--- config.mk ---
export PLATFORM = asap7
export DESIGN_NAME = alu32_bist_flat
export DESIGN_NICKNAME = d
export VERILOG_FILES = /design/src/rtl/alu32_bist_pkg.sv /design/src/rtl/alu32_bist_if.sv /design/src/rtl/alu32_bist_lfsr32.sv /design/src/rtl/alu32_bist.sv /design/src/flat_wrapper.sv
export SDC_FILE = /design/constraint.sdc
export NUM_CORES = 1
export LEC_CHECK = 0
export ABC_AREA = 1
export BUFFER_PORTS_ARGS = -buffer_cell BUFx3_ASAP7_75t_R
export CAP_MARGIN = 10
export CORE_ASPECT_RATIO = 0.9
export CORE_MARGIN = 2
export CORE_UTILIZATION = 53
export CORNER = BC
export CTS_BUF_LIST = BUFx8_ASAP7_75t_R
export DETAILED_ROUTE_END_ITERATION = 6
export GPL_ROUTABILITY_DRIVEN = 0
export MAX_ROUTING_LAYER = M5
export PLACE_DENSITY_LB_ADDON = 0.25
export SYNTH_ARGS = -nofsm -noshare
export SYNTH_HDL_FRONTEND = slang
export SYNTH_SLANG_ARGS = --single-unit
--- constraint.sdc ---
# times in ps, capacitances in fF
create_clock -name clk -period 440 [get_ports clk]
set_input_delay 44 -clock clk [delete_from_list [all_inputs] [get_ports clk]]
set_output_delay 44 -clock clk [all_outputs]
set_load 10 [all_outputs]
--- src/rtl/alu32_bist_pkg.sv ---
// alu_pkg: ALU32 control encodings, BIST FSM state codes, LFSR polynomial
// and the fixed opcode sequence walked by the self-test. Shared with ALU32
// and the ALU control decoder so every block agrees on ALUctl values.
package alu_pkg;

  // ALUctl encodings understood by ALU32
  localparam logic [3:0] ALU_AND = 4'd0;
  localparam logic [3:0] ALU_OR  = 4'd1;
  localparam logic [3:0] ALU_ADD = 4'd2;
  localparam logic [3:0] ALU_SUB = 4'd6;
  localparam logic [3:0] ALU_SLT = 4'd7;

  // BIST FSM state encodings
  localparam logic [1:0] ST_IDLE  = 2'd0;
  localparam logic [1:0] ST_DRIVE = 2'd1;
  localparam logic [1:0] ST_CHECK = 2'd2;
  localparam logic [1:0] ST_DONE  = 2'd3;

  // Right-shifting Galois taps for x^32+x^22+x^2+x+1
  localparam logic [31:0] LFSR_POLY = 32'h8020_0003;

  // Number of opcodes in the self-test sequence
  localparam int N_OPS = 5;
  localparam logic [2:0] LAST_OP = 3'd4;

  // Opcode visited at each position of the self-test sequence
  function automatic logic [3:0] op_seq(input logic [2:0] idx);
    logic [3:0] op;
    case (idx)
      3'd0:    op = ALU_AND;
      3'd1:    op = ALU_OR;
      3'd2:    op = ALU_ADD;
      3'd3:    op = ALU_SUB;
      3'd4:    op = ALU_SLT;
      default: op = ALU_AND;
    endcase
    return op;
  endfunction

endpackage

--- src/rtl/alu32_bist_if.sv ---
// ALU32 operand/control interface. The BIST (or datapath) is the master that
// drives ALUctl and the operands; ALU32 is the slave returning result and Zero.
interface alu32_bist_if;
  logic [3:0]  alu_ctl;
  logic [31:0] alu_a;
  logic [31:0] alu_b;
  logic [31:0] alu_out;
  logic        alu_zero;

  modport master (output alu_ctl, alu_a, alu_b, input alu_out, alu_zero);
  modport slave  (input alu_ctl, alu_a, alu_b, output alu_out, alu_zero);
endinterface

--- src/rtl/alu32_bist_lfsr32.sv ---
// lfsr32: 32-bit Galois LFSR used as an operand generator for the ALU BIST.
// Resets to RESET_VAL, reloads from seed on load, advances one step on step.
// load wins over step so a restart always begins from the seed.
module lfsr32
  import alu_pkg::*;
#(
  parameter logic [31:0] RESET_VAL = 32'h0000_0001
) (
  input  logic        clk,
  input  logic        rst_n,
  input  logic        load,
  input  logic [31:0] seed,
  input  logic        step,
  output logic [31:0] q
);

  // Seed reload has priority; otherwise shift right and fold in the taps when a one falls out
  always_ff @(posedge clk or negedge rst_n) begin
    if (!rst_n) begin
      q <= RESET_VAL;
    end else if (load) begin
      q <= seed;
    end else if (step) begin
      q <= {1'b0, q[31:1]} ^ (q[0] ? LFSR_POLY : 32'h0);
    end
  end

endmodule

--- src/rtl/alu32_bist.sv ---
// alu32_bist: self-test initiator for ALU32. Walks AND, OR, ADD, SUB, SLT with
// N_VEC vectors each (vector 0 all-zero, the rest from two LFSRs), compares
// ALU32's result and Zero flag against a golden model and counts bad vectors.
// Optional feature: define ALU32_BIST_MISR_EN to compact every ALU result into
// a 32-bit MISR on signature; without it signature is tied to zero.
module alu32_bist
  import alu_pkg::*;
#(
  parameter int          N_VEC  = 4,
  parameter logic [31:0] SEED_A = 32'h1ACE_B00C,
  parameter logic [31:0] SEED_B = 32'h0BAD_F00D
) (
  input  logic               clk,
  input  logic               rst_n,
  input  logic               start,
  output logic               busy,
  output logic               done,
  output logic               pass,
  output logic [7:0]         err_count,
  output logic [31:0]        signature,
  alu32_bist_if.master       alu
);

  localparam int VW = (N_VEC > 1) ? $clog2(N_VEC) : 1;
  localparam logic [VW-1:0] LAST_VEC = VW'(N_VEC - 1);

  logic [1:0]    state;
  logic [2:0]    op_idx;
  logic [VW-1:0] vec_idx;
  logic [31:0]   lfsr_a_q;
  logic [31:0]   lfsr_b_q;
  logic [31:0]   exp_out;
  logic          mismatch;
  logic          accept;
  logic          in_check;

  assign accept   = start && ((state == ST_IDLE) || (state == ST_DONE));
  assign in_check = (state == ST_CHECK);

  assign busy = (state == ST_DRIVE) || (state == ST_CHECK);
  assign done = (state == ST_DONE);
  assign pass = done && (err_count == 8'h00);

  lfsr32 #(.RESET_VAL(SEED_A)) u_lfsr_a (
    .clk   (clk),
    .rst_n (rst_n),
    .load  (accept),
    .seed  (SEED_A),
    .step  (in_check),
    .q     (lfsr_a_q)
  );

  lfsr32 #(.RESET_VAL(SEED_B)) u_lfsr_b (
    .clk   (clk),
    .rst_n (rst_n),
    .load  (accept),
    .seed  (SEED_B),
    .step  (in_check),
    .q     (lfsr_b_q)
  );

  // Golden model of ALU32 evaluated on the operands currently being driven
  always_comb begin
    exp_out = 32'h0;
    case (alu.alu_ctl)
      ALU_AND: exp_out = alu.alu_a & alu.alu_b;
      ALU_OR:  exp_out = alu.alu_a | alu.alu_b;
      ALU_ADD: exp_out = alu.alu_a + alu.alu_b;
      ALU_SUB: exp_out = alu.alu_a - alu.alu_b;
      ALU_SLT: exp_out = {31'b0, $signed(alu.alu_a) < $signed(alu.alu_b)};
      default: exp_out = 32'h0;
    endcase
  end

  // A vector is bad if either the result or the Zero flag disagrees with the model
  always_comb begin
    mismatch = (alu.alu_out != exp_out) || (alu.alu_zero != (exp_out == 32'h0));
  end

  // Sequencer: drive a vector, check it on the next cycle, step through vectors and opcodes
  always_ff @(posedge clk or negedge rst_n) begin
    if (!rst_n) begin
      state       <= ST_IDLE;
      op_idx      <= 3'd0;
      vec_idx     <= '0;
      alu.alu_ctl <= 4'd0;
      alu.alu_a   <= 32'h0;
      alu.alu_b   <= 32'h0;
    end else begin
      case (state)
        ST_IDLE, ST_DONE: begin
          if (accept) begin
            state   <= ST_DRIVE;
            op_idx  <= 3'd0;
            vec_idx <= '0;
          end
        end
        ST_DRIVE: begin
          alu.alu_ctl <= op_seq(op_idx);
          alu.alu_a   <= (vec_idx == '0) ? 32'h0 : lfsr_a_q;
          alu.alu_b   <= (vec_idx == '0) ? 32'h0 : lfsr_b_q;
          state       <= ST_CHECK;
        end
        ST_CHECK: begin
          if (vec_idx == LAST_VEC) begin
            vec_idx <= '0;
            if (op_idx == LAST_OP) begin
              state <= ST_DONE;
            end else begin
              op_idx <= op_idx + 3'd1;
              state  <= ST_DRIVE;
            end
          end else begin
            vec_idx <= vec_idx + VW'(1);
            state   <= ST_DRIVE;
          end
        end
        default: state <= ST_IDLE;
      endcase
    end
  end

  // Error counter: cleared on an accepted start, one count per bad vector, sticks at 8'hFF
  always_ff @(posedge clk or negedge rst_n) begin
    if (!rst_n) begin
      err_count <= 8'h00;
    end else if (accept) begin
      err_count <= 8'h00;
    end else if (in_check && mismatch && (err_count != 8'hFF)) begin
      err_count <= err_count + 8'h01;
    end
  end

`ifdef ALU32_BIST_MISR_EN
  // MISR compacts each checked ALU result; Zero is deliberately left out
  always_ff @(posedge clk or negedge rst_n) begin
    if (!rst_n) begin
      signature <= 32'h0;
    end else if (accept) begin
      signature <= 32'h0;
    end else if (in_check) begin
      signature <= {signature[30:0],
                    signature[31] ^ signature[21] ^ signature[1] ^ signature[0]} ^ alu.alu_out;
    end
  end
`else
  assign signature = 32'h0;
`endif

endmodule

--- src/flat_wrapper.sv ---
// flat-port wrapper written by rule: the top's interface ports become plain ports
module alu32_bist_flat import alu_pkg::*;
#(
  parameter int          N_VEC  = 4,
  parameter logic [31:0] SEED_A = 32'h1ACE_B00C,
  parameter logic [31:0] SEED_B = 32'h0BAD_F00D
)
  (clk, rst_n, start, busy, done, pass, err_count, signature, alu_alu_ctl, alu_alu_a, alu_alu_b, alu_alu_out, alu_alu_zero);
  alu32_bist_if alu_i ();
  input  logic clk;
  input  logic rst_n;
  input  logic start;
  output logic busy;
  output logic done;
  output logic pass;
  output logic [7:0] err_count;
  output logic [31:0] signature;
  output wire logic [$bits(alu_i.alu_ctl)-1:0] alu_alu_ctl;
  output wire logic [$bits(alu_i.alu_a)-1:0] alu_alu_a;
  output wire logic [$bits(alu_i.alu_b)-1:0] alu_alu_b;
  input wire logic [$bits(alu_i.alu_out)-1:0] alu_alu_out;
  input wire logic [$bits(alu_i.alu_zero)-1:0] alu_alu_zero;
  assign alu_alu_ctl = alu_i.alu_ctl;
  assign alu_alu_a = alu_i.alu_a;
  assign alu_alu_b = alu_i.alu_b;
  assign alu_i.alu_out = alu_alu_out;
  assign alu_i.alu_zero = alu_alu_zero;
  alu32_bist #(.N_VEC(N_VEC), .SEED_A(SEED_A), .SEED_B(SEED_B)) u_core (.clk(clk), .rst_n(rst_n), .start(start), .busy(busy), .done(done), .pass(pass), .err_count(err_count), .signature(signature), .alu(alu_i));
endmodule
--- asap7_excerpts/config.mk ---
# Excerpt of asap7/config.mk
# A value set with ?= is a default, which the design's own settings replace.
export DONT_USE_CELLS          = *x1p*_ASAP7* *xp*_ASAP7*
export DONT_USE_CELLS          += SDF* ICG*
export PLACE_DENSITY ?= 0.60
export MIN_ROUTING_LAYER       ?= M2
export MIN_CLK_ROUTING_LAYER   ?= M4
export MAX_ROUTING_LAYER       ?= M7
--- asap7_excerpts/tech.lef ---
# Excerpt of asap7/lef/asap7_tech_1x_201209.lef
LAYER M1
  TYPE ROUTING ;
  DIRECTION VERTICAL ;
  PITCH 0.036 ;
  WIDTH 0.018 ;
END M1
LAYER M2
  TYPE ROUTING ;
  DIRECTION HORIZONTAL ;
  WIDTH 0.018 ;
  PITCH 0.045 0.036 ;
END M2
LAYER M3
  TYPE ROUTING ;
  DIRECTION VERTICAL ;
  PITCH 0.036 ;
  WIDTH 0.018 ;
END M3
LAYER M4
  TYPE ROUTING ;
  DIRECTION HORIZONTAL ;
  PITCH 0.048 ;
  WIDTH 0.024 ;
END M4
LAYER M5
  TYPE ROUTING ;
  DIRECTION VERTICAL ;
  PITCH 0.048 ;
  WIDTH 0.024 ;
END M5
LAYER M6
  TYPE ROUTING ;
  DIRECTION HORIZONTAL ;
  PITCH 0.064 ;
  WIDTH 0.032 ;
END M6
LAYER M7
  TYPE ROUTING ;
  DIRECTION VERTICAL ;
  PITCH 0.064 ;
  WIDTH 0.032 ;
  TYPE ROUTING ;
  DIRECTION VERTICAL ;
END M7
# Excerpt of asap7/lef/asap7sc7p5t_28_R_1x_220121a.lef
SITE asap7sc7p5t
  CLASS CORE ;
  SIZE 0.054 BY 0.270 ;
END asap7sc7p5t
--- asap7_excerpts/setRC.tcl ---
# Excerpt of asap7/setRC.tcl
# kohm/um and fF/um, for estimates until the routed wires are extracted.
set_layer_rc -layer M2 -resistance 4.62311E-02 -capacitance 1.84542E-01
set_layer_rc -layer M3 -resistance 3.63251E-02 -capacitance 1.53955E-01
set_layer_rc -layer M4 -resistance 2.03083E-02 -capacitance 1.89434E-01
set_layer_rc -layer M5 -resistance 1.93005E-02 -capacitance 1.71593E-01
set_layer_rc -layer M6 -resistance 1.18619E-02 -capacitance 1.76146E-01
set_layer_rc -layer M7 -resistance 1.25311E-02 -capacitance 1.47030E-01
set_wire_rc -signal -resistance 3.23151E-02 -capacitance 1.73323E-01
set_wire_rc -clock -resistance 5.13971E-02 -capacitance 1.44549E-01
--- asap7_excerpts/cells.lib ---
/* Parts of the Liberty data used for synthesis and timing (excerpt, values as in the source). It
   holds, for a selection of cell families, the type with the most total area after synthesis (run
   1). Some cells of the worst setup path after layout (run 1) are included. Delay tables are given
   for some arcs of that path. The other tables are samples, cut to their first index points. Units
   and nominal conditions, the same in each file, are given once. Other cells, attributes and tables
   are omitted. */
/* asap7/lib/NLDM/asap7sc7p5t_AO_RVT_FF_nldm_211120.lib.gz */
library (asap7sc7p5t_AO_RVT_FF_nldm_211120) {
  delay_model : table_lookup;
  capacitive_load_unit (1,ff);
  leakage_power_unit : "1pW";
  time_unit : "1ps";
  voltage_unit : "1V";
  input_threshold_pct_fall : 50;
  input_threshold_pct_rise : 50;
  nom_temperature : 0;
  nom_voltage : 0.77;
  output_threshold_pct_fall : 50;
  output_threshold_pct_rise : 50;
  slew_lower_threshold_pct_fall : 10;
  slew_lower_threshold_pct_rise : 10;
  slew_upper_threshold_pct_fall : 90;
  slew_upper_threshold_pct_rise : 90;
  operating_conditions (PVT_0P77V_0C) {
    process : 1;
    temperature : 0;
    voltage : 0.77;
  }
  power_lut_template (power_template_7x7_x1) {
    variable_1 : input_transition_time;
    variable_2 : total_output_net_capacitance;
  }
  cell (AOI21x1_ASAP7_75t_R) {
    area : 0.11664;
    leakage_power () {
      value : 80.7926;
    }
    pin (Y) {
      direction : output;
      function : "(!A1 * !B) + (!A2 * !B)";
      internal_power () {
        related_pin : "B";
        when : "(!A1 * !A2)";
        rise_power (power_template_7x7_x1) {
          index_1 ("5, 10, 20");
          index_2 ("0.36, 0.72, 1.44");
          values ( \
            "0.3248, 0.329582, 0.334552", \
            "0.319334, 0.321987, 0.326667", \
            "0.323579, 0.324528, 0.326231" \
          );
        }
      }
    }
    pin (A1) {
      direction : input;
      capacitance : 1.23979;
    }
    pin (A2) {
      direction : input;
      capacitance : 1.08977;
    }
    pin (B) {
      direction : input;
      capacitance : 1.24162;
    }
  }
}
/* asap7/lib/NLDM/asap7sc7p5t_INVBUF_RVT_FF_nldm_220122.lib.gz */
library (asap7sc7p5t_INVBUF_RVT_FF_nldm_211120) {
  lu_table_template (delay_template_7x7_x1) {
    variable_1 : input_net_transition;
    variable_2 : total_output_net_capacitance;
  }
  cell (INVx1_ASAP7_75t_R) {
    area : 0.04374;
    pin (Y) {
      direction : output;
      function : "!A";
      timing () {
        related_pin : "A";
        timing_sense : negative_unate;
        timing_type : combinational;
        cell_rise (delay_template_7x7_x1) {
          index_1 ("5, 10, 20, 40, 80, 160, 320");
          index_2 ("0.72, 1.44, 2.88, 5.76, 11.52, 23.04, 46.08");
          values ( \
            "5.14806, 7.10554, 10.9386, 18.4988, 33.611, 63.8098, 124.057", \
            "6.61307, 8.77241, 12.5882, 20.1878, 35.2695, 65.3812, 125.717", \
            "8.68634, 11.5546, 16.0743, 23.6779, 38.7117, 68.7532, 129.057", \
            "11.5826, 15.3862, 21.4407, 30.6086, 45.8807, 76.0423, 136.01", \
            "15.5679, 20.7902, 28.861, 41.2033, 59.6935, 89.9615, 149.886", \
            "21.3729, 28.3053, 39.0587, 55.8996, 80.5968, 117.616, 178.899", \
            "30.1036, 39.2435, 53.6985, 75.924, 109.691, 159.007, 233.942" \
          );
        }
      }
    }
    pin (A) {
      direction : input;
      capacitance : 0.683716;
    }
  }
}
/* asap7/lib/NLDM/asap7sc7p5t_OA_RVT_FF_nldm_211120.lib.gz */
library (asap7sc7p5t_OA_RVT_FF_nldm_211120) {
  cell (OAI21x1_ASAP7_75t_R) {
    area : 0.11664;
    leakage_power () {
      value : 91.5746;
    }
    pin (Y) {
      direction : output;
      function : "(!A1 * !A2) + (!B)";
    }
    pin (A1) {
      direction : input;
      capacitance : 1.23921;
    }
    pin (A2) {
      direction : input;
      capacitance : 1.07892;
    }
    pin (B) {
      direction : input;
      capacitance : 1.37889;
    }
  }
}
/* asap7/lib/NLDM/asap7sc7p5t_SIMPLE_RVT_FF_nldm_211120.lib.gz */
library (asap7sc7p5t_SIMPLE_RVT_FF_nldm_250407) {
  lu_table_template (delay_template_7x7) {
    variable_1 : input_net_transition;
    variable_2 : total_output_net_capacitance;
  }
  cell (NAND2x1_ASAP7_75t_R) {
    area : 0.08748;
    cell_leakage_power : 73.0228;
    leakage_power () {
      value : 73.0228;
    }
    pin (Y) {
      direction : output;
      function : "(!A) + (!B)";
      timing () {
        related_pin : "B";
        timing_sense : negative_unate;
        timing_type : combinational;
        cell_fall (delay_template_7x7) {
          index_1 ("5, 10, 20, 40, 80, 160, 320");
          index_2 ("0.72, 1.44, 2.88, 5.76, 11.52, 23.04, 46.08");
          values ( \
            "5.07962, 6.60964, 9.56679, 15.401, 26.994, 50.1675, 96.4414", \
            "6.2146, 8.04685, 11.0664, 16.9149, 28.5445, 51.6913, 98.0291", \
            "7.52647, 9.95867, 13.8238, 19.9753, 31.6101, 54.7895, 101.113", \
            "9.01385, 12.2779, 17.3905, 25.3686, 37.7962, 60.9974, 107.375", \
            "10.4924, 14.7092, 21.5665, 32.2384, 48.427, 73.4517, 119.847", \
            "11.2839, 16.9624, 26.0131, 40.2937, 61.8858, 94.5008, 144.766", \
            "10.0819, 17.6799, 29.8127, 48.5209, 77.6413, 121.129, 186.739" \
          );
        }
      }
    }
    pin (A) {
      direction : input;
      capacitance : 1.07898;
    }
    pin (B) {
      direction : input;
      capacitance : 1.08055;
    }
  }
  cell (NOR2x2_ASAP7_75t_R) {
    area : 0.1458;
    pin (Y) {
      direction : output;
      function : "(!A * !B)";
      timing () {
        related_pin : "A";
        timing_sense : negative_unate;
        timing_type : combinational;
        cell_fall (delay_template_7x7) {
          index_1 ("5, 10, 20, 40, 80, 160, 320");
          index_2 ("1.44, 2.88, 5.76, 11.52, 23.04, 46.08, 92.16");
          values ( \
            "6.93264, 8.73211, 12.1946, 18.9811, 32.4361, 59.2911, 112.931", \
            "8.44666, 10.2645, 13.7471, 20.5541, 34.041, 60.8854, 114.546", \
            "10.7156, 13.02, 16.8879, 23.7455, 37.2477, 64.1424, 117.774", \
            "13.7775, 16.8085, 21.8272, 29.9906, 43.7167, 70.5953, 124.258", \
            "17.9366, 21.8517, 28.4557, 39.1611, 55.9979, 83.5882, 137.283", \
            "23.6692, 28.6913, 37.2894, 51.4539, 73.5418, 107.884, 163.325", \
            "31.7071, 38.2692, 49.5177, 67.7089, 96.9505, 142.348, 211.687" \
          );
        }
      }
    }
    pin (A) {
      direction : input;
      capacitance : 2.10831;
    }
    pin (B) {
      direction : input;
      capacitance : 2.22658;
    }
  }
}
/* asap7/lib/NLDM/asap7sc7p5t_SEQ_RVT_FF_nldm_220123.lib */
library (asap7sc7p5t_SEQ_RVT_FF_nldm_220123) {
  power_lut_template (passive_power_template_7x1) {
    variable_1 : input_transition_time;
  }
  cell (DFFASRHQNx1_ASAP7_75t_R) {
    area : 0.37908;
    leakage_power () {
      value : 190.671;
    }
    pin (QN) {
      direction : output;
      function : "IQN";
    }
    pin (CLK) {
      direction : input;
      capacitance : 0.503152;
      internal_power () {
        when : "(!D * !RESETN * !SETN * !QN)";
        rise_power (passive_power_template_7x1) {
          index_1 ("5, 10, 20");
          values ( \
            "0.3345, 0.32966, 0.324972" \
          );
        }
      }
    }
    pin (D) {
      direction : input;
      capacitance : 0.623429;
    }
    pin (RESETN) {
      direction : input;
      capacitance : 0.802909;
    }
    pin (SETN) {
      direction : input;
      capacitance : 1.16446;
    }
    ff (IQN,IQNN) {
      clear : "!SETN";
      clocked_on : "CLK";
      next_state : "!D";
      preset : "!RESETN";
    }
  }
}
Word-level counts from Yosys, hierarchy flattened
Cells that the tools add are included.
- add/sub/neg operators: 5
- order comparisons: 1
- equality and inequality tests: 18
- multiplexer cells: 23
- bitwise gates (word level): 4
- reduce and logical (&&, ||, !) cells: 18
- operators with widths (kind ; number):
    $mux W32 ; 8
    $pmux W32 S5 ; 1
    $xor A31 B32 Y32 ; 2
    $add A32 B32 Y32 ; 1
    $and A32 B32 Y32 ; 1
    $logic_not A32 Y1 ; 1
    $lt A32 B32 Y1 ; 1
    $ne A32 B32 Y1 ; 1
    $or A32 B32 Y32 ; 1
    $sub A32 B32 Y32 ; 1
    $mux W8 ; 2
    $pmux W3 S4 ; 1
    $mux W2 ; 5
    $mux W3 ; 3
    $add A8 B1 Y8 const B ; 1
    $eq A4 B3 Y1 const B ; 2
    $logic_not A8 Y1 ; 1
    $ne A8 B8 Y1 const B ; 1
    $eq A2 B2 Y1 const B ; 3
    $eq A3 B2 Y1 const B ; 2
    $pmux W2 S3 ; 1
    $pmux W3 S2 ; 1
    $reduce_bool A2 Y1 ; 3
    $eq A4 B1 Y1 const B ; 1
    other kinds (17) ; 24
- register bits: 147
- output and inout bits: 111

Logic depth before layout (Yosys ltp)
Gate-level depths: netlist (run 1).
- word-level depth: 9
- gate-level depth with buffers: 23

By module
A second synthesis (run 1) with hierarchy kept.
- cells, all modules: 2278
- area, all modules: 253.794 um2
- modules (own cells, without submodules) (module ; times used ; cells an instance ; area each (um2) ; seq. area each (um2)):
    alu32_bist ; 1 ; 1838 ; 196.728 ; 31.085
    lfsr32 ; 2 ; 220 ; 28.533 ; 12.131

Least setup slack after synthesis (run 1)
Ideal clock, no wire load.
- path type: register to register
- from: register, netlist name u_core.alu.alu_a[1]
- to: register u_core.err_count[3]
- library setup time: 14.9 ps
- arrival: 423.5 ps
- data required time: 425.1 ps
- path slack: 1.6 ps
- cell stages (with the launch flop): 23
- buffers on the path: 1
- path through: DFFASRHQNx1 BUFx3 INVx1 FAx1 INVx1 OAI21x1 NOR2x1 OAI21x1 OAI21x1 AND2x2 NOR2x1 AOI21x1 AOI21x1 NAND2x1 NOR2x1 NAND2x2 NOR2x2 NAND3x2 XOR2x1 NAND2x2 NAND2x1 NAND2x1 NOR2x2
- longest elaborated chain between the ends: 8
- elaborated cells between the ends (all ways): 13
- RTL lines (element ; line ; text):
    $sub A32 B32 Y32, or another cell as far along ; alu32_bist.sv:69 ; ALU_SUB: exp_out = alu.alu_a - alu.alu_b;
    $pmux W32 S5 * ; alu32_bist.sv:65 ; case (alu.alu_ctl)
    $logic_not A32 Y1 ; alu32_bist.sv:77 ; mismatch = (alu.alu_out != exp_out) || (alu.alu_zero != (exp_out == 32'h0));
    $ne A1 B1 Y1 ; alu32_bist.sv:77 ;
    $logic_or A1 B1 Y1 * ; alu32_bist.sv:77 ;
    $logic_and A1 B1 Y1 * (2 in a row) ; alu32_bist.sv:129 ; end else if (in_check && mismatch && (err_count != 8'hFF)) begin
    $reduce_bool A2 Y1 (no line) * ; n/a ;
    to (signal assigned) ; alu32_bist.sv:130 ; err_count <= err_count + 8'h01;
    to (decl) ; alu32_bist.sv:19 ; output logic [7:0] err_count,
Every way passes the cells marked *; elsewhere a longest branch is shown, timed or not.
A chain may end at the register's enable or synchronous reset.

Worst setup path after layout (run 1)
- from: register, netlist name u_core.alu.alu_a[24]
- to: register u_core.err_count[3]
- longest elaborated chain between the ends: 8
- elaborated cells between the ends (all ways): 13
- RTL lines (element ; line):
    $sub A32 B32 Y32, or another cell as far along ; alu32_bist.sv:69
    $pmux W32 S5 * ; alu32_bist.sv:65
    $logic_not A32 Y1 ; alu32_bist.sv:77
    $ne A1 B1 Y1 ; alu32_bist.sv:77
    $logic_or A1 B1 Y1 * ; alu32_bist.sv:77
    $logic_and A1 B1 Y1 * (2 in a row) ; alu32_bist.sv:129
    $reduce_bool A2 Y1 (no line) * ; n/a
Marked as above.

Use of the excerpt's cells after synthesis (run 1)
- cells by type (cell type ; number ; area (um2)):
    DFFASRHQNx1 ; 146 ; 55.346
    AOI21x1 ; 220 ; 25.661
    NAND2x1 ; 280 ; 24.494
    OAI21x1 ; 189 ; 22.045
    INVx1 ; 330 ; 14.434
    NOR2x2 ; 45 ; 6.561
    other types (34) ; 919 ; 96.330
    total ; 2129 ; 244.871

Worst setup path after layout (run 1), arc by arc
Loads are pin plus wire capacitance. Wire resistance can move a delay away from a plain table lookup.
- path type: register to register
- launch clock arrival: 48.8 ps
- arc by arc (cell type ; arc ; transitions ; wire delay to the input (ps) ; input transition (ps) ; fanout ; output load (fF) ; cell delay (ps)):
    DFFASRHQNx1 ; CLK -> QN ; rise -> fall ; 0.0 ; 11.9 ; 4 ; 5.29 ; 56.2
    BUFx3 ; A -> Y ; fall -> fall ; 1.3 ; 40.7 ; 3 ; 3.49 ; 23.8
    XOR2x2 ; B -> Y ; fall -> rise ; 0.2 ; 10.5 ; 3 ; 4.78 ; 31.0
    NOR2x2 ; A -> Y ; rise -> fall ; 0.3 ; 19.7 ; 4 ; 5.43 ; 16.1
    NAND2x2 ; A -> Y ; fall -> rise ; 0.7 ; 21.8 ; 4 ; 4.55 ; 17.4
    NOR2x1 ; B -> Y ; rise -> fall ; 0.6 ; 21.5 ; 4 ; 5.84 ; 22.6
    NAND2x1 ; B -> Y ; fall -> rise ; 1.5 ; 35.9 ; 1 ; 1.36 ; 15.7
    AOI21x1 ; B -> Y ; rise -> fall ; 0.1 ; 17.7 ; 1 ; 2.83 ; 12.6
    NOR2x2 ; B -> Y ; fall -> rise ; 0.7 ; 23.8 ; 2 ; 3.69 ; 13.8
    NOR2x2 ; B -> Y ; rise -> fall ; 0.5 ; 18.6 ; 2 ; 2.11 ; 9.8
    INVx1 ; A -> Y ; fall -> rise ; 0.1 ; 15.3 ; 1 ; 1.27 ; 9.6
    AOI21x1 ; A1 -> Y ; rise -> fall ; 0.1 ; 11.8 ; 3 ; 5.02 ; 16.9
    NAND2x2 ; B -> Y ; fall -> rise ; 0.2 ; 29.1 ; 1 ; 2.24 ; 13.4
    NOR2x2 ; A -> Y ; rise -> fall ; 0.2 ; 15.0 ; 1 ; 2.29 ; 10.8
    NAND2x2 ; B -> Y ; fall -> rise ; 0.2 ; 12.5 ; 1 ; 2.86 ; 10.5
    NOR2x2 ; A -> Y ; rise -> fall ; 0.5 ; 15.5 ; 1 ; 3.05 ; 11.9
    NAND3x2 ; A -> Y ; fall -> rise ; 0.3 ; 13.6 ; 2 ; 5.61 ; 15.3
    XOR2x1 ; A -> Y ; rise -> rise ; 2.4 ; 30.0 ; 3 ; 4.62 ; 28.7
    NAND2x2 ; B -> Y ; rise -> fall ; 0.3 ; 35.2 ; 5 ; 6.40 ; 17.1
    NAND2x1 ; B -> Y ; fall -> rise ; 1.1 ; 24.6 ; 1 ; 1.16 ; 12.6
    NAND2x1 ; B -> Y ; rise -> fall ; 0.1 ; 14.0 ; 1 ; 2.27 ; 10.7
    NOR2x2 ; B -> Y ; fall -> rise ; 0.2 ; 18.5 ; 1 ; 0.73 ; 7.7
- arrival: 444.5 ps
- data required time: 473.9 ps
- path slack: 29.4 ps

==> impl_metrics.ini, run 1 <==
[outcome]
status = finished clean

[sta]
setup_viol = 0
worstMarginPinSlew_ps = 265
period_minus_slack_ps = 411
fin_ws_ps = 29.4
tns_ps = 0
maxSlewHeadroom_pct = 17.1
slew_viol_final = 0
rsz0062_at_grt = false
hold_viol = 0
finalClockSkew_ps = 4.03
fmax_mhz = 2440
period_share_pct = 93.3

[global_routing]
grt_util_all_layers_pct = 15.3
first_global_vias = 16800
grt_pass1_wl_um = 9590
grt_overflow = 0
grt_max_degree = 73

[clock_network]
clk_latency_ps = 50
htree_levels = 4
cts_tree = done
ctsHoldBuffers = 0
cts_root_buf = BUFx8
cts_buffers = 17
cts.path.max_buffers = 2
clk_pin_slew_ps = 12
post-cts-setup-buffers = 0
cts_sinks = 146
post_cts_resized = 0

[pwr]
powerDensity_nw_per_um2 = 29500
p_leak_uw = 0.147
finalPower_uw = 7770
ir_drop_mv = 7.77

[route]
wirelength_um = 6380
vias_per_cell = 7.54
num_vias = 18900
antenna_left = 0
drtIter0Drc = 451
drc = 0
drtPass1Iterations = 4
drt-wirelength-per-cell_um = 2.55

[layout]
multi_input_area_um2 = 160
drive_above_1_share_pct = 19.1
final_core_util_pct = 58.4
diodes = 0
num-fill-cells = 2508
regArea_um2 = 55.3
final_nets = 2380
syn_to_final_growth_pct = 7.53

[worst_setup_path]
worst-r2r-cell-count = 21
critPathArrivalTime_ps = 445
worstSetupStartpointType = flop
cp_common_cell = NOR2x2
cp-startpoint = u_core.alu.alu_a[24]$_DFFE_PN0P_
crit_type = flop to flop
cp_max_fo = 5
crit_required_ps = 474
regToRegStartpoint = u_core.alu.alu_a[24]$_DFFE_PN0P_
crit_chain = BUFx3 -> XOR2x2 -> NOR2x2 -> NAND2x2 -> NOR2x1 -> NAND2x1 -> AOI21x1 -> NOR2x2 -> NOR2x2 -> INVx1 -> AOI21x1 -> NAND2x2 -> NOR2x2 -> NAND2x2 -> NOR2x2 -> NAND3x2 -> XOR2x1 -> NAND2x2 -> NAND2x1 -> NAND2x1 -> NOR2x2
slowest_stage = DFFASRHQNx1
end_kind = flop
critical-path-max-stage-delay_ps = 56

[floorplan]
die_w_um = 26.7
placementRows = 74
io_pins = 147
start_util_pct = 54.3
dieArea_um2 = 650
core_um2 = 451
die_y_um = 24.4

[synth]
synth-seq-area-share_pct = 22.6
ys_ff_latch = 146
ys.warnings.count = 1
yosys.area.top_type = DFFASRHQNx1
avgSynthCellArea_um2 = 0.115
netlist_instances = 2129
ys_types = 40
syn_area_um2 = 245
synth_top_area_share_pct = 22.6
synth_area_leaders = DFFASRHQNx1, AOI21x1, NAND2x1

[job]
drv_cap = 0

[placed_design]
pre_cts_slack_ps = 35.5
hpwl_um = 5410
portBuffers = 113

[min_path]
min_path_type = input pin to asynchronous set/reset pin
## final timing paths
kind                                                      to  slack (ps)
max                          u_core.err_count[3]$_DFFE_PN0P_          29
min                         u_core.u_lfsr_b.q[7]$_DFFE_PN0P_           3
max reg2reg                  u_core.err_count[3]$_DFFE_PN0P_          29
min reg2reg                  u_core.err_count[2]$_DFFE_PN0P_          41
max in group asynchronous  u_core.u_lfsr_b.q[25]$_DFFE_PN1P_         337
min in group clk                 u_core.state[0]$_DFFE_PN0P_           6
## worst max-delay path, delay by kind of cell, from the launching register on
family	cells	cell delay [ps]
simple gates	15	205
xor+xnor	2	60
flops	1	56
buf+inv	2	33
compound gates	2	30
## logic make-up (layout without fill, tap and decap cells)
family,count (synthesis),count (layout),share of synthesized area (%)
AND/OR/NAND/NOR,753,753,30.4
AO/OA/AOI/OAI,635,635,29.8
buffers and inverters,512,560,11.9
flip-flops,146,146,22.6
XOR/XNOR,79,79,5.19
adder cells (fa/ha/maj),2,2,0.167
other,2,179,0.0357
## flip-flops by register name (all words and copies together), names as in the netlist
signal	count
u_core.alu.alu_a	32
u_core.op_idx	3
u_core.state	2
u_core.vec_idx	2
u_core.u_lfsr_b.q	32
u_core.u_lfsr_a.q	32
u_core.alu.alu_ctl	3
u_core.err_count	8
u_core.alu.alu_b	32
## placed cells by master, fill, tap and decap left out, types with 2 or more instances in the layout
cell type    instances
AND2x2              39
AND3x1              76
AND4x1               4
AO21x1              80
AO22x1              65
AO32x1              42
AOI21x1            220
AOI22x1             11
BUFx3              157
BUFx6f               3
BUFx8               20
DFFASRHQNx1        146
FAx1                 2
INVx1              333
INVx2               37
INVx3                4
INVx4                4
NAND2x1            280
NAND2x2             27
NAND3x1             42
NOR2x1             214
NOR2x2              45
NOR3x1              10
OA211x2              6
OA21x2              18
OAI21x1            189
OAI22x1              2
OR2x2                9
OR3x1                4
TIEHIx1            146
TIELOx1             33
XNOR2x2             31
XOR2x2              46
## power by group
group | total (uW) | switching (uW) | leakage (uW) | internal [uW]
Sequential | 1080 | 270 | 0.0163 | 812
Clock | 405 | 189 | 0.00357 | 216
Combinational | 6290 | 4180 | 0.127 | 2110
## Yosys cell counts
| master | instances |
|---|---|
| AO32x1 | 42 |
| AOI211x1 | 1 |
| OA211x2 | 6 |
| XNOR2x1 | 1 |
| OAI22x1 | 2 |
| AND2x2 | 39 |
| BUFx3 | 22 |
| AOI22x1 | 11 |
| AO21x1 | 80 |
| INVx3 | 2 |
| XOR2x1 | 1 |
| NOR3x2 | 1 |
| OR3x1 | 4 |
| BUFx6f | 14 |
| NAND3x1 | 42 |
| DFFASRHQNx1 | 146 |
| NAND2x1 | 280 |
| FAx1 | 2 |
| AND3x1 | 76 |
| INVx1 | 330 |
| NAND3x2 | 1 |
| NAND2x2 | 27 |
| AO22x1 | 65 |
| AO221x1 | 1 |
| AND4x1 | 4 |
| AND5x1 | 1 |
| NOR3x1 | 10 |
| TIELOx1 | 1 |
| XNOR2x2 | 31 |
| NOR2x2 | 45 |
| NOR2x1 | 214 |
| TIEHIx1 | 1 |
| INVx2 | 36 |
| OR2x2 | 9 |
| OAI21x1 | 189 |
| AOI21x1 | 220 |
| OA21x2 | 18 |
| BUFx2 | 95 |
| XOR2x2 | 46 |
| BUFx4f | 13 |
## layer usage
| layer | vias up | GRT usage (%) | routed length, um |
|---|---|---|---|
| M1 | 7073 | - | - |
| M2 | 10300 | 28.8 | 2300 |
| M3 | 1372 | 22.2 | 2910 |
| M4 | 125 | 4.41 | 992 |
| M5 | 0 | 2.08 | 171 |
| M6 | 0 | - | 0 |
| M7 | - | - | 0 |
## final cells by class
class	count	share of cell area [%]
multi-input combinational	1469	60.9
sequential	146	21.0
inverter	368	6.33
timing repair buffer	161	5.50
tie	179	2.97
tap	148	1.64
clock buffer	20	1.33
clock inverter	11	0.299
## metrics by stage
step	instance area, um2	std cells	hold slack (ps)
final	263	2502	3.38
after floorplan	253	2306	18.2
after global placement	259	2470	40.3
after global routing	263	2502	0.923
after detailed placement	259	2470	40.7
after CTS	263	2501	4.34
Power figures use the tool's default switching activity.
==> run 2: changes to the inputs <==
--- a/config.mk
+++ b/config.mk
@@ -9,7 +9,6 @@
 export BUFFER_PORTS_ARGS = -buffer_cell BUFx3_ASAP7_75t_R
 export CAP_MARGIN = 10
 export CORE_ASPECT_RATIO = 0.9
-export CORE_MARGIN = 2
 export CORE_UTILIZATION = 53
 export CORNER = BC
 export CTS_BUF_LIST = BUFx8_ASAP7_75t_R
==> run 2 against run 1 <==
Maximum frequency fell by 2.4%; register-to-register slack got worse by 10 ps; core utilization fell by 1.0 points; clock power fell by 3%; critical path type unchanged; worst setup slack got worse by 10 ps; clock skew rose by 0.37 ps; power fell by 0.27%; sequential power barely moved; first-iteration DRC count fell by 12%; global-route usage rose by 2.5 points; sequential share of layout area barely moved.
==> impl_metrics.ini, run 2 (same netlist as run 1, synthesis figures left out) <==
[clock_network]
cts.path.max_buffers = 2
cts_root_buf = BUFx8
post-cts-setup-buffers = 0
cts_tree = done
htree_levels = 4
ctsHoldBuffers = 0
post_cts_resized = 0
clk_latency_ps = 50
cts_buffers = 17
cts_sinks = 146
clk_pin_slew_ps = 14

[floorplan]
core_um2 = 458
placementRows = 75
die_w_um = 24.7
start_util_pct = 53.4
dieArea_um2 = 552
io_pins = 147
die_y_um = 22.4

[outcome]
status = finished clean

[sta]
period_share_pct = 95.7
slew_viol_final = 0
setup_viol = 0
hold_viol = 0
tns_ps = 0
maxSlewHeadroom_pct = 18.3
rsz0062_at_grt = false
whs_ps = 7.39
finalClockSkew_ps = 4.40
fmax_mhz = 2380
period_minus_slack_ps = 421
worstMarginPinSlew_ps = 261

[worst_setup_path]
cp-endpoint = u_core.err_count[3]$_DFFE_PN0P_
worst-r2r-cell-count = 18
cp-startpoint = u_core.alu.alu_b[20]$_DFFE_PN0P_
worstSetupStartpointType = flop
cp_max_fo = 7
critPathArrivalTime_ps = 455
cp.depth = 18
reg2reg_slack_ps = 19
end_kind = flop
crit_required_ps = 474
critical-path-max-stage-delay_ps = 63
slowest_stage = DFFASRHQNx1
r2r_end = u_core.err_count[3]$_DFFE_PN0P_
cp_top_family = simple AND/OR/NAND/NOR gates
cp_common_cell = NAND2x1
crit_buf_inv = 1
crit_chain = XOR2x2 -> NOR2x1 -> NAND2x1 -> INVx1 -> AOI21x1 -> OAI21x1 -> OAI21x1 -> NAND2x1 -> NAND2x1 -> NOR2x1 -> NAND2x1 -> NOR2x2 -> NAND3x2 -> XOR2x1 -> NAND2x2 -> NAND2x1 -> NAND2x1 -> NOR2x2
regToRegStartpoint = u_core.alu.alu_b[20]$_DFFE_PN0P_
crit_type = flop to flop

[route]
drt-wirelength-per-cell_um = 2.49
drtIter0Drc = 396
num_vias = 18900
drc = 0
drtPass1Iterations = 4
wirelength_um = 6240
antenna_left = 0
vias_per_cell = 7.56

[pwr]
powerDensity_nw_per_um2 = 29500
ir_drop_mv = 6.78
p_leak_uw = 0.147

[min_path]
min_path_type = input pin to flop

[layout]
syn_to_final_growth_pct = 7.29
layout_common_cells = INVx1, NAND2x1, AOI21x1, NOR2x1, OAI21x1
regArea_um2 = 55.3
multi_input_area_um2 = 160
drive_above_1_share_pct = 19.0
final_common_cell = INVx1
num-fill-cells = 2492
final_nets = 2376
diodes = 0

[global_routing]
grt_max_degree = 71
grt_pass1_wl_um = 9520
grt_overflow = 0
first_global_vias = 16800
grt_util_all_layers_pct = 17.8

[job]
drv_cap = 0

[placed_design]
portBuffers = 113
hpwl_um = 5260
## run 2: area by class of cell
class | count | area share (%)
multi-input combinational | 1469 | 61.0
sequential | 146 | 21.1
inverter | 368 | 6.35
timing repair buffer | 157 | 5.34
tie | 179 | 2.98
tap | 150 | 1.66
clock buffer | 17 | 1.13
clock inverter | 15 | 0.438
## run 2: layer usage
metal / routed length, um / share of wire, % / global-route usage, % / vias up
M6: 0 / 0 / - / 0
M7: 0 / 0 / - / -
M1: - / - / - / 7066
M3: 2960 / 47 / 26.5 / 1349
M4: 879 / 14 / 4.38 / 125
M2: 2270 / 36 / 33.9 / 10400
M5: 129 / 2.1 / 2.25 / 0
## run 2: worst reg2reg max path: stages, from the launching register on
cell and delay, ps:
DFFASRHQNx1 63, XOR2x2 46, NOR2x1 24, NAND2x1 22
INVx1 15, AOI21x1 22, OAI21x1 16, OAI21x1 25
NAND2x1 14, NAND2x1 20, NOR2x1 13, NAND2x1 14
NOR2x2 12, NAND3x2 16, XOR2x1 33, NAND2x2 18
NAND2x1 13, NAND2x1 11, NOR2x2 8
## run 2: per-stage QoR
step / utilization [%] / cells / setup slack, ps / total power, uW / area [um2]
3_3_place_gp: 56.4 / 2469 / 28.6 / 7270 / 259
4_1_cts: 57.3 / 2501 / 23.3 / 7710 / 263
3_5_place_dp: 56.4 / 2469 / 26.8 / 7320 / 259
5_1_grt: 57.3 / 2501 / 4.33 / 8020 / 263
2_1_floorplan: - / 2306 / 1.62 / 6570 / 253
6_report: 57.3 / 2501 / 19.1 / 7750 / 263
## run 2: how the worst min path moves through the flow
stage	slack, ps	depth (start not counted)	end	startpoint
global route	5	2	u_core.state[0]$_DFFE_PN0P_	start
finish	7	2	u_core.state[0]$_DFFE_PN0P_	start
floorplan	18	0	u_core.u_lfsr_a.q[12]$_DFFE_PN1P_	rst_n
detailed placement	41	1	u_core.err_count[2]$_DFFE_PN0P_	u_core.err_count[2]$_DFFE_PN0P_
CTS	5	2	u_core.state[0]$_DFFE_PN0P_	start
global placement	41	1	u_core.err_count[2]$_DFFE_PN0P_	u_core.err_count[2]$_DFFE_PN0P_
## run 2: power breakdown
| group | internal (uW) | switching (uW) | total, uW |
|---|---|---|---|
| Clock | 191 | 202 | 394 |
| Sequential | 813 | 277 | 1090 |
| Combinational | 2100 | 4170 | 6270 |
==> run 3: changes to the inputs <==
--- a/config.mk
+++ b/config.mk
@@ -15,7 +15,7 @@
 export DETAILED_ROUTE_END_ITERATION = 6
 export GPL_ROUTABILITY_DRIVEN = 0
 export MAX_ROUTING_LAYER = M5
-export PLACE_DENSITY_LB_ADDON = 0.25
+export PLACE_DENSITY_LB_ADDON = 0.1
 export SYNTH_ARGS = -nofsm -noshare
 export SYNTH_HDL_FRONTEND = slang
 export SYNTH_SLANG_ARGS = --single-unit
==> run 3 against run 2 <==
Sequential power about the same; register-to-register slack about the same; worst setup slack got worse by 0.35 ps; clock skew increased by 1.0 ps; first-iteration DRC count decreased by 31%; hold slack got worse by 2.4 ps; sequential share of layout area about the same; via count decreased by 0.54%; largest cell class unchanged; largest power group unchanged.
==> impl_metrics.ini, run 3 (same netlist as run 1, synthesis figures left out) <==
[floorplan]
core_um2 = 458
dieArea_um2 = 552
io_pins = 147
placementRows = 75
die_y_um = 22.4
start_util_pct = 53.4
die_w_um = 24.7

[layout]
finalInstanceArea_um2 = 263
final_cells = 2499
final_core_util_pct = 57.4
drive_above_1_share_pct = 19.1
syn_to_final_growth_pct = 7.34
diodes = 0
layout_common_cells = INVx1, NAND2x1, AOI21x1, NOR2x1, OAI21x1
final_common_cell = INVx1
final_nets = 2375

[sta]
slew_viol_final = 0
finalClockSkew_ps = 5.41
worstMarginPinSlew_ps = 169
rsz0062_at_grt = false
period_minus_slack_ps = 421
setup_viol = 0
tns_ps = 0
hold_viol = 0
period_share_pct = 95.7
fmax_mhz = 2370
fin_ws_ps = 18.8
maxSlewHeadroom_pct = 47.1

[job]
drv_cap = 0

[worst_setup_path]
crit_chain = XNOR2x1 -> BUFx3 -> NAND2x1 -> OAI21x1 -> AOI21x1 -> OAI21x1 -> NOR2x1 -> AOI21x1 -> NAND2x1 -> NAND2x1 -> NOR2x1 -> NAND2x1 -> NOR2x2 -> NAND3x2 -> XOR2x1 -> NAND2x2 -> NAND2x1 -> NAND2x1 -> NOR2x2
critical-path-max-stage-delay_ps = 64
crit_buf_inv = 1
crit_required_ps = 476
cp_common_cell = NAND2x1
critPathArrivalTime_ps = 457
crit_type = flop to flop
cp_top_family = simple AND/OR/NAND/NOR gates
end_kind = flop
worstSetupStartpointType = flop
slowest_stage = DFFASRHQNx1
cp_max_fo = 8

[route]
drc = 0
drtPass1Iterations = 4
antenna_left = 0
vias_per_cell = 7.52
drt-wirelength-per-cell_um = 2.47
drtIter0Drc = 272
wirelength_um = 6180
num_vias = 18800

[clock_network]
cts_sinks = 146
cts_tree = done
post-cts-setup-buffers = 0
clk_latency_ps = 51
cts.path.max_buffers = 2
ctsHoldBuffers = 0
clk_pin_slew_ps = 13
htree_levels = 4
cts_buffers = 17
cts_root_buf = BUFx8
post_cts_resized = 0

[global_routing]
m4_usage_pct = 3.23
use_m3_pct = 25.2
top_usage_layer = M2
use_m2_pct = 35.5
grt_max_degree = 69
grt_util_all_layers_pct = 17.6
first_global_vias = 16600
grt_pass1_wl_um = 9350
grt_overflow = 0

[placed_design]
dpl.cell_count = 2468
pre_cts_slack_ps = 16.8
postPlaceCellArea_um2 = 258
portBuffers = 113
hpwl_um = 5200

[pwr]
ir_drop_mv = 6.35
powerDensity_nw_per_um2 = 29400
p_leak_uw = 0.147

[outcome]
status = finished clean

[min_path]
min_path_type = input pin to asynchronous set/reset pin
[run 3: cell count changes in the layout (fill, tap and decap cells not counted)]
cell	previous run	this run
INVx4	4	3
INVx5	4	6
CKINVDCx5p33	0	1
INVx1	333	330
BUFx6f	5	3
BUFx3	152	153
[run 3: worst paths after layout]
kind	start	endpoint	slack [ps]	depth (start not counted)
worst min register to register	u_core.err_count[2]$_DFFE_PN0P_	u_core.err_count[2]$_DFFE_PN0P_	41	1
min in group clk	start	u_core.state[0]$_DFFE_PN0P_	5	2
worst max register to register	u_core.alu.alu_b[18]$_DFFE_PN0P_	u_core.err_count[3]$_DFFE_PN0P_	19	19
max in group asynchronous	rst_n	u_core.u_lfsr_a.q[28]$_DFFE_PN1P_	311	2
worst max-delay path	u_core.alu.alu_b[18]$_DFFE_PN0P_	u_core.err_count[3]$_DFFE_PN0P_	19	19
worst min-delay path	rst_n	u_core.err_count[2]$_DFFE_PN0P_	5	1
[run 3: area by class of cell]
cell class / instances / area, um2
tie: 179 / 7.83
fill: 2747 / 195
tap: 150 / 4.37
inverter: 368 / 16.7
timing repair buffer: 156 / 13.8
clock buffer: 17 / 2.97
sequential: 146 / 55.3
multi-input combinational: 1469 / 160
clock inverter: 14 / 1.46
[run 3: metrics by stage]
stage                     total power (uW)  hold slack (ps)
after detailed placement              7310             40.4
after global placement                7260             39.9
after CTS                             7710             3.67
after global routing                  8000             2.17
after floorplan                       6570             18.2
final                                 7730             5.00
[run 3: power by group]
part           total [uW]  switching, uW  internal [uW]
clock network         404            209            194
registers            1090            278            812
logic                6230           4140           2090
[run 3: routing by layer]
layer / part of all wire (%) / vias up / wire length, um
M7: 0 / - / 0
M6: 0 / 0 / 0
M5: 2.4 / 0 / 146
M4: 12 / 132 / 731
M3: 46 / 1240 / 2820
M2: 40 / 10400 / 2480
M1: - / 7062 / -
